`config.mk`:
```
export PLATFORM = ihp-sg13g2
export DESIGN_NAME = excess3_to_bcd_stream
export DESIGN_NICKNAME = d
export VERILOG_FILES = /design/src/rtl/excess3_to_bcd_stream.sv
export SDC_FILE = /design/constraint.sdc
export NUM_CORES = 1
export LEC_CHECK = 0
export BUFFER_PORTS_ARGS = -buffer_cell sg13g2_buf_4
export CAP_MARGIN = 20
export CELL_PAD_IN_SITES_DETAIL_PLACEMENT = 2
export CELL_PAD_IN_SITES_GLOBAL_PLACEMENT = 2
export CORE_ASPECT_RATIO = 1.4
export CORE_MARGIN = 20
export CORE_UTILIZATION = 38
export CTS_BUF_LIST = sg13g2_buf_16
export CTS_CLUSTER_DIAMETER = 120
export DETAILED_ROUTE_END_ITERATION = 16
export PLACE_DENSITY = 0.83
export SYNTH_ARGS = -nofsm -noshare
export SYNTH_HDL_FRONTEND = slang
export SYNTH_SLANG_ARGS = --single-unit
```
`constraint.sdc`:
```
create_clock -name clk -period 1.3 [get_ports clk]
set_clock_uncertainty 0.1 [all_clocks]
set_input_delay 0.195 -clock clk [delete_from_list [all_inputs] [get_ports clk]]
set_output_delay 0.195 -clock clk [all_outputs]
set_load 0.02 [all_outputs]
```
`src/rtl/excess3_to_bcd_stream.sv`:
```
// Excess-3 to BCD stream decoder: one digit per cycle in, MSD first,
// packed right-aligned BCD numbers out over a valid/ready handshake.
module excess3_to_bcd_stream #(
   parameter int  DIGITS = 4,
   localparam int CW     = $clog2(DIGITS + 1)
) (
   input  logic                clk,
   input  logic                rst,
   input  logic                in_valid,
   output logic                in_ready,
   input  logic [3:0]          in_e3,
   input  logic                in_last,
   output logic                out_valid,
   input  logic                out_ready,
   output logic [4*DIGITS-1:0] out_bcd,
   output logic                out_err,
   output logic [CW-1:0]       out_ndig
);

   logic [4*DIGITS-1:0] acc_q, acc_d;
   logic [CW-1:0]       cnt_q, cnt_d;
   logic                err_q, err_d;
   logic                vld_q, vld_d;
   logic [4*DIGITS-1:0] bcd_q, bcd_d;
   logic                oerr_q, oerr_d;
   logic [CW-1:0]       ndig_q, ndig_d;

   logic                illegal;
   logic [3:0]          dec;
   logic                accept;
   logic                done;
   logic [CW-1:0]       cnt_inc;
   logic [4*DIGITS+3:0] wide;
   logic [4*DIGITS-1:0] acc_shift;

   assign in_ready  = ~vld_q | out_ready;
   assign accept    = in_valid & in_ready;
   assign illegal   = (in_e3 < 4'h3) | (in_e3 > 4'hC);
   assign dec       = illegal ? 4'hF : in_e3 - 4'd3;
   assign cnt_inc   = cnt_q + CW'(1);
   // Wide concat keeps the shift legal for DIGITS=1
   assign wide      = {acc_q, dec};
   assign acc_shift = wide[4*DIGITS-1:0];
   assign done      = accept & (in_last | (cnt_inc == CW'(DIGITS)));

   always_comb begin
      acc_d  = acc_q;
      cnt_d  = cnt_q;
      err_d  = err_q;
      vld_d  = vld_q;
      bcd_d  = bcd_q;
      oerr_d = oerr_q;
      ndig_d = ndig_q;
      if (vld_q && out_ready) begin
         vld_d = 1'b0;
      end
      if (done) begin
         acc_d  = '0;
         cnt_d  = '0;
         err_d  = 1'b0;
         vld_d  = 1'b1;
         bcd_d  = acc_shift;
         oerr_d = err_q | illegal;
         ndig_d = cnt_inc;
      end else if (accept) begin
         acc_d = acc_shift;
         cnt_d = cnt_inc;
         err_d = err_q | illegal;
      end
   end

   always_ff @(posedge clk) begin
      if (rst) begin
         acc_q  <= '0;
         cnt_q  <= '0;
         err_q  <= 1'b0;
         vld_q  <= 1'b0;
         bcd_q  <= '0;
         oerr_q <= 1'b0;
         ndig_q <= '0;
      end else begin
         acc_q  <= acc_d;
         cnt_q  <= cnt_d;
         err_q  <= err_d;
         vld_q  <= vld_d;
         bcd_q  <= bcd_d;
         oerr_q <= oerr_d;
         ndig_q <= ndig_d;
      end
   end

   assign out_valid = vld_q;
   assign out_bcd   = bcd_q;
   assign out_err   = oerr_q;
   assign out_ndig  = ndig_q;

endmodule

```
==> results.txt, run 1 <==
WHS Endpoint: acc_q[8]
max_cap viols: 0
synthesized area: 0.003373 sq mm
I/O pin total: 31
Vias: 1490
GRT Total Usage: 0.05521
Layout Cell Area excl Fill: 0.004583 sq mm
Metal4 WL: 81 um
DR top layer: Metal4
setup TNS: 0 ps
Synth top cells by count: 37 x dfrbpq_1, 23 x a21oi_1, 18 x nand2_1
Post-Syn Instances: 193
drt wl/cell: 24.14 um
status: finished clean
# diodes: 0
RR Endpoint: out_ndig[1]
Vias/cell: 5.192
Layout area overhead: 35.88%
CTS clk-pin slew, worst paths: 20 ps
flops & latches, synth: 37
Die X: 119.6 um
CP max FO: 6
final hold viol count: 0
syn_area_per_cell: 17.48 sq um
Slew Limit Fails: 0
Yosys cell types: 29
R2R Setup Slk: 40 ps
count leader, synth: dfrbpq_1
final setup margin: 42.69 ps
wire length on Metal3: 2.462 mm
pins over their fanout limit: 0
CP Data Required Time: 1230 ps
Synth Warn #: 1
total power density per cell area: 700.0 mW/mm^2
Residual DRC: 0
Post-Layout Cell Count: 287
register area share after synthesis: 0.5374
final wirelength: 6.928 mm
most common flop cell mapped by yosys: dfrbpq_1
Worst-Skew Late Latency: 160 ps
placed insts: 268
CTS tree: done
largest net degree at the start of global routing: 9
worst hold stages: 2
pre-CTS WS: 37.54 ps
buffer depth of the longest clock path: 2
I/O Buffers: 30
hpwl dp: 5.186 mm
global-route wire length before repair: 10.90 mm
# hold bufs at CTS: 0
simple-gate share of the synthesized area: 0.2475
FF-to-FF Start: cnt_q[2]
crit path DAT: 1190 ps
Worst Hold Class: in2reg
Synth top area share: 0.5374
leakage: 262.3 nW
hold path start: rst
nature of the critical path startpoint: register
largest cells by area after synthesis: dfrbpq_1 54%, a21oi_1 6.2%, nand2_2 4.2%
Die ar.: 0.01812 sq mm
WHS: 97.03 ps
Final setup viols: 0
xor/xnor share of the synthesized area: 0.008607
crit path time final: 1257 ps
dominant cell type by area after synthesis: dfrbpq_1
Placed Area: 0.004097 sq mm
DRT Metal2 WL: 4.384 mm
H-tree Lvls: 3
Crit. End Element: register
drt pass-1 iters: 4
1st-iter DRT viols: 69
relative slew slack: 0.8945
FF-to-FF path depth: 7
post-route clock period utilization: 0.9672
Site Rows: 28
vias in the first global route: 1665
number of buffers created by CTS: 9
total clock sinks: 37
n_taps: 0
post-synthesis compound-gate area fraction: 0.1404
share of layout cells above drive strength 1: 0.2683
fmax: 0.7954 GHz
Crit Path Category: reg2reg
Final Wtd Congestion: 0.4974
root buf cell: buf_16
mux contribution to synthesized area: 0
CORE AREA: 0.008383 sq mm
largest family of logic cells by synthesized area: simple AND/OR/NAND/NOR gates
remaining antenna violation count: 0
Die H: 151.5 um
VDD IR max: 9.510 mV
Starting Density: 0.4024
antenna violations before repair: 0
total grt overflow: 0
Final #Nets: 295
Worst-Margin Slew: 264.4 ps
power by group:
part,internal (mW),switching [mW]
logic,0.0904,0.119
clock network,1.01,0.393
registers,1.58,0.0135
layout make-up:
cell class | instances | area [sq um]
Multi-Input combinational cell | 135 | 1337
Fill cell | 525 | 3799
Clock inverter | 3 | 16.33
Timing Repair Buffer | 59 | 702.2
Tie cell | 37 | 268.5
Clock buffer | 9 | 408.2
Inverter | 7 | 38.10
Sequential cell | 37 | 1813
worst max-delay path by stage:
stage / start / to / slack [ps] / depth (start not counted)
2_1_floorplan: out_valid / cnt_q[0] / 180 / 5
3_3_place_gp: in_last / acc_q[11] / 60 / 7
3_5_place_dp: cnt_q[2] / out_bcd[9] / 40 / 6
4_1_cts: cnt_q[2] / out_bcd[9] / 30 / 6
5_1_grt: cnt_q[2] / out_ndig[1] / -5 / 7
6_report: cnt_q[2] / out_ndig[1] / 40 / 7
registers in the layout, summed over array words and instances, names as in the netlist:
signal     cells
acc_q         12
cnt_q          3
err_q          1
out_bcd       16
out_err        1
out_ndig       3
out_valid      1
cells in the final DEF, fill, tap and decap left out, types with 3 or more instances in the layout:
cell	n
nand3b_1	3
nand3_1	13
buf_2	5
nor2_2	3
nand2b_1	14
nand2_2	13
inv_1	10
buf_16	9
nand2_1	18
buf_4	32
nor3_2	4
a21oi_1	23
and2_1	8
buf_1	20
nor2_1	5
a21oi_2	9
dfrbpq_1	37
o21ai_1	8
tiehi	37
per-stage QoR:
step	power (mW)	utilization
final	3.208	0.5468
after global routing	3.313	0.5468
after CTS	3.232	0.5394
after detailed placement	1.808	0.4887
after global placement	1.803	0.4887
after floorplan	1.732	-
layer usage:
metal / vias to the layer above / track usage
Metal1: 832 / -
Metal2: 648 / 0.1576
Metal3: 10 / 0.07123
Metal4: 0 / 0.001782
Metal5: - / 0
what timing repair did:
item / CTS / global route
endpoints found under the setup margin: 0 / 10
gates resized for setup: 0 / 2
setup buffers: 0 / 7
cell families (layout without fill, tap and decap cells):
kind of cell	after synthesis	after routing
other	1	37
buffers and inverters	20	78
AND/OR/NAND/NOR	88	88
flip-flops	37	37
AO/OA/AOI/OAI	45	45
XOR/XNOR	2	2
critical path, stage by stage (launching register included):
cell and delay, ps:
dfrbpq_1 180, nand3b_1 170, a221oi_1 200, buf_2 160, buf_1 80, buf_1 100, and2_1 110, nor3_2 30
Power figures use the tool's default switching activity.
==> run 2: changes to the inputs <==
--- a/config.mk
+++ b/config.mk
@@ -5,13 +5,14 @@
 export SDC_FILE = /design/constraint.sdc
 export NUM_CORES = 1
 export LEC_CHECK = 0
+export ABC_AREA = 1
 export BUFFER_PORTS_ARGS = -buffer_cell sg13g2_buf_4
 export CAP_MARGIN = 20
 export CELL_PAD_IN_SITES_DETAIL_PLACEMENT = 2
 export CELL_PAD_IN_SITES_GLOBAL_PLACEMENT = 2
 export CORE_ASPECT_RATIO = 1.4
 export CORE_MARGIN = 20
-export CORE_UTILIZATION = 38
+export CORE_UTILIZATION = 36
 export CTS_BUF_LIST = sg13g2_buf_16
 export CTS_CLUSTER_DIAMETER = 120
 export DETAILED_ROUTE_END_ITERATION = 16
==> run 2 against run 1 <==
  * Sequential cell count did not move
  * Non-clock buffer count fell by 12
  * Global-route usage rose by 0.071 points
  * Sequential share of layout area rose by 3.1 points
  * Hold slack got worse by 19 ps
  * Critical endpoint is now acc_q[0]
  * Highest routed layer unchanged
==> results.txt, run 2 <==
status: finished clean
most frequent cells in the layout: 72 x nand2_1, 37 x dfrbpq_1, 37 x tiehi, 30 x buf_4, 29 x nand3_1
# diodes: 0
max_cap viols: 0
setup TNS: 0 ps
RR Endpoint: acc_q[0]
delay-heaviest family, CP: simple AND/OR/NAND/NOR gates
Vias: 1412
R2R Setup Slk: 160 ps
final setup margin: 162.7 ps
CP max FO: 8
n_taps: 0
Final #Nets: 289
Final Wtd Congestion: 0.4899
Yosys cell types: 17
Max stage delay on crit path: 190 ps
pre-CTS WS: 78.93 ps
most used cell, CP: nand2_2
I/O Buffers: 30
Die H: 149.2 um
Synth top area share: 0.5911
hold path start: rst
Layout Cell Area excl Fill: 0.004255 sq mm
pins over their fanout limit: 0
relative slew slack: 0.9258
CTS tree: done
Residual DRC: 0
CTS resizes: 0
vias in the first global route: 1515
final wirelength: 6.715 mm
root buf cell: buf_16
Die X: 118 um
drt pass-1 iters: 4
slowest library cell on the worst path: dfrbpq_1
nature of the critical path startpoint: register
worst path cell trace: nand2_2 > nand2_2 > inv_4 > nand2_2 > buf_2 > buf_1 > nand3_1 > nor2_1
VDD IR max: 6.062 mV
Worst Hold Class: in2reg
Total Power: 3.181 mW
Placed Area: 0.003830 sq mm
Crit Path Category: reg2reg
max reg flops: 16
Post-Syn Instances: 194
syn_area_per_cell: 15.81 sq um
Post-Layout Cell Count: 281
crit path DAT: 1060 ps
Slew Limit Fails: 0
utilization after layout: 0.5170
WHS Endpoint: out_valid
CORE AREA: 0.008230 sq mm
worst hold stages: 2
Worst-Skew Late Latency: 160 ps
FF-to-FF Start: out_valid
WHS: 78.36 ps
Synth top cells by count: 72 x nand2_1, 37 x dfrbpq_1, 29 x nand3_1
CP Data Required Time: 1220 ps
remaining antenna violation count: 0
WP buf/inv: 3
commonest non-fill, non-tap cell in the layout: nand2_1
RSZ-0062 raised after global routing: false
dominant cell type by area after synthesis: dfrbpq_1
fmax: 0.8793 GHz
drt wl/cell: 23.90 um
post-route clock period utilization: 0.8748
Site Rows: 28
hpwl dp: 5.202 mm
leakage: 267.9 nW
Die ar.: 0.01761 sq mm
Crit. End Element: register
FF-to-FF path depth: 8
share of layout cells above drive strength 1: 0.1637
Worst-Margin Slew: 186.1 ps
GRT Total Usage: 0.05592
Starting Density: 0.3726
I/O pin total: 31
post-CTS setup buffers: 0
# hold bufs at CTS: 0
largest net degree at the start of global routing: 9
total grt overflow: 0
synthesized area: 0.003066 sq mm
final hold viol count: 0
Vias/cell: 5.025
antenna violations before repair: 0
buffer depth of the longest clock path: 2
Synth Warn #: 1
CTS clk-pin slew, worst paths: 20 ps
number of buffers created by CTS: 9
Layout area overhead: 38.76%
Final setup viols: 0
total power density per cell area: 747.6 mW/mm^2
crit path time final: 1137 ps
global-route wire length before repair: 10.47 mm
total clock sinks: 37
H-tree Lvls: 3
count leader, synth: nand2_1
flops & latches, synth: 37
1st-iter DRT viols: 46
largest cells by area after synthesis: dfrbpq_1 59%, nand2_1 17%, nand3_1 8.6%
placed insts: 269
register area share after synthesis: 0.5911
most common flop cell mapped by yosys: dfrbpq_1
run 2: changes by cell type in the layout (fill, tap and decap cells not counted), sizes merged, moves of 4 or more:
cell and change:
a21oi -18, and2 -8, buf -12, nand2 +44, nand2b -10, nand3 +16, nor2 +4, nor3 -5
o21ai -8
run 2: per-layer routing:
metal	track usage	share of wire	wire [um]
Metal4	0	0.0082	55
Metal5	0	0	0
Metal3	0.06785	0.33	2221
Metal2	0.1707	0.66	4438
run 2: cell type report:
type | count | area [sq um]
clock buffers | 9 | 408.2
clock inverters | 3 | 16.33
fillers | 538 | 3975
inverters | 9 | 54.43
multi-input cells | 139 | 1132
flip-flops and latches | 37 | 1813
tie cells | 37 | 268.5
repair buffers | 47 | 562.5
run 2: worst max path at each step:
stage | cells past startpoint | slack [ps] | from | end
3_5_place_dp | 9 | 80 | out_ready | out_ndig[1]
3_3_place_gp | 10 | 110 | out_ready | out_ndig[0]
6_report | 8 | 160 | out_valid | acc_q[0]
2_1_floorplan | 8 | 140 | out_valid | out_bcd[10]
4_1_cts | 8 | 130 | out_valid | acc_q[0]
5_1_grt | 8 | 40 | out_valid | out_bcd[6]
run 2: cells by family (layout without fill, tap and decap cells):
family	count (synthesis)	after routing	share of synthesized area
AND/OR/NAND/NOR	123	123	0.3183
flip-flops	37	37	0.5911
buffers and inverters	17	68	0.03728
AO/OA/AOI/OAI	14	14	0.04142
XOR/XNOR	2	2	0.009467
other	1	37	0.002367
run 2: worst reg2reg max path, delay by kind of cell, from the launching register on:
| kind | cells | stage delay (ps) |
|---|---|---|
| buffers and inverters | 3 | 300 |
| DFF | 1 | 190 |
| and+or+nand+nor | 5 | 430 |
run 2: power breakdown:
part           switching, mW  internal [mW]  total, mW
Clock                  0.385           1.01       1.40
Combinational          0.111         0.0653      0.176
Sequential            0.0165           1.59       1.61
Total                  0.512           2.67       3.18
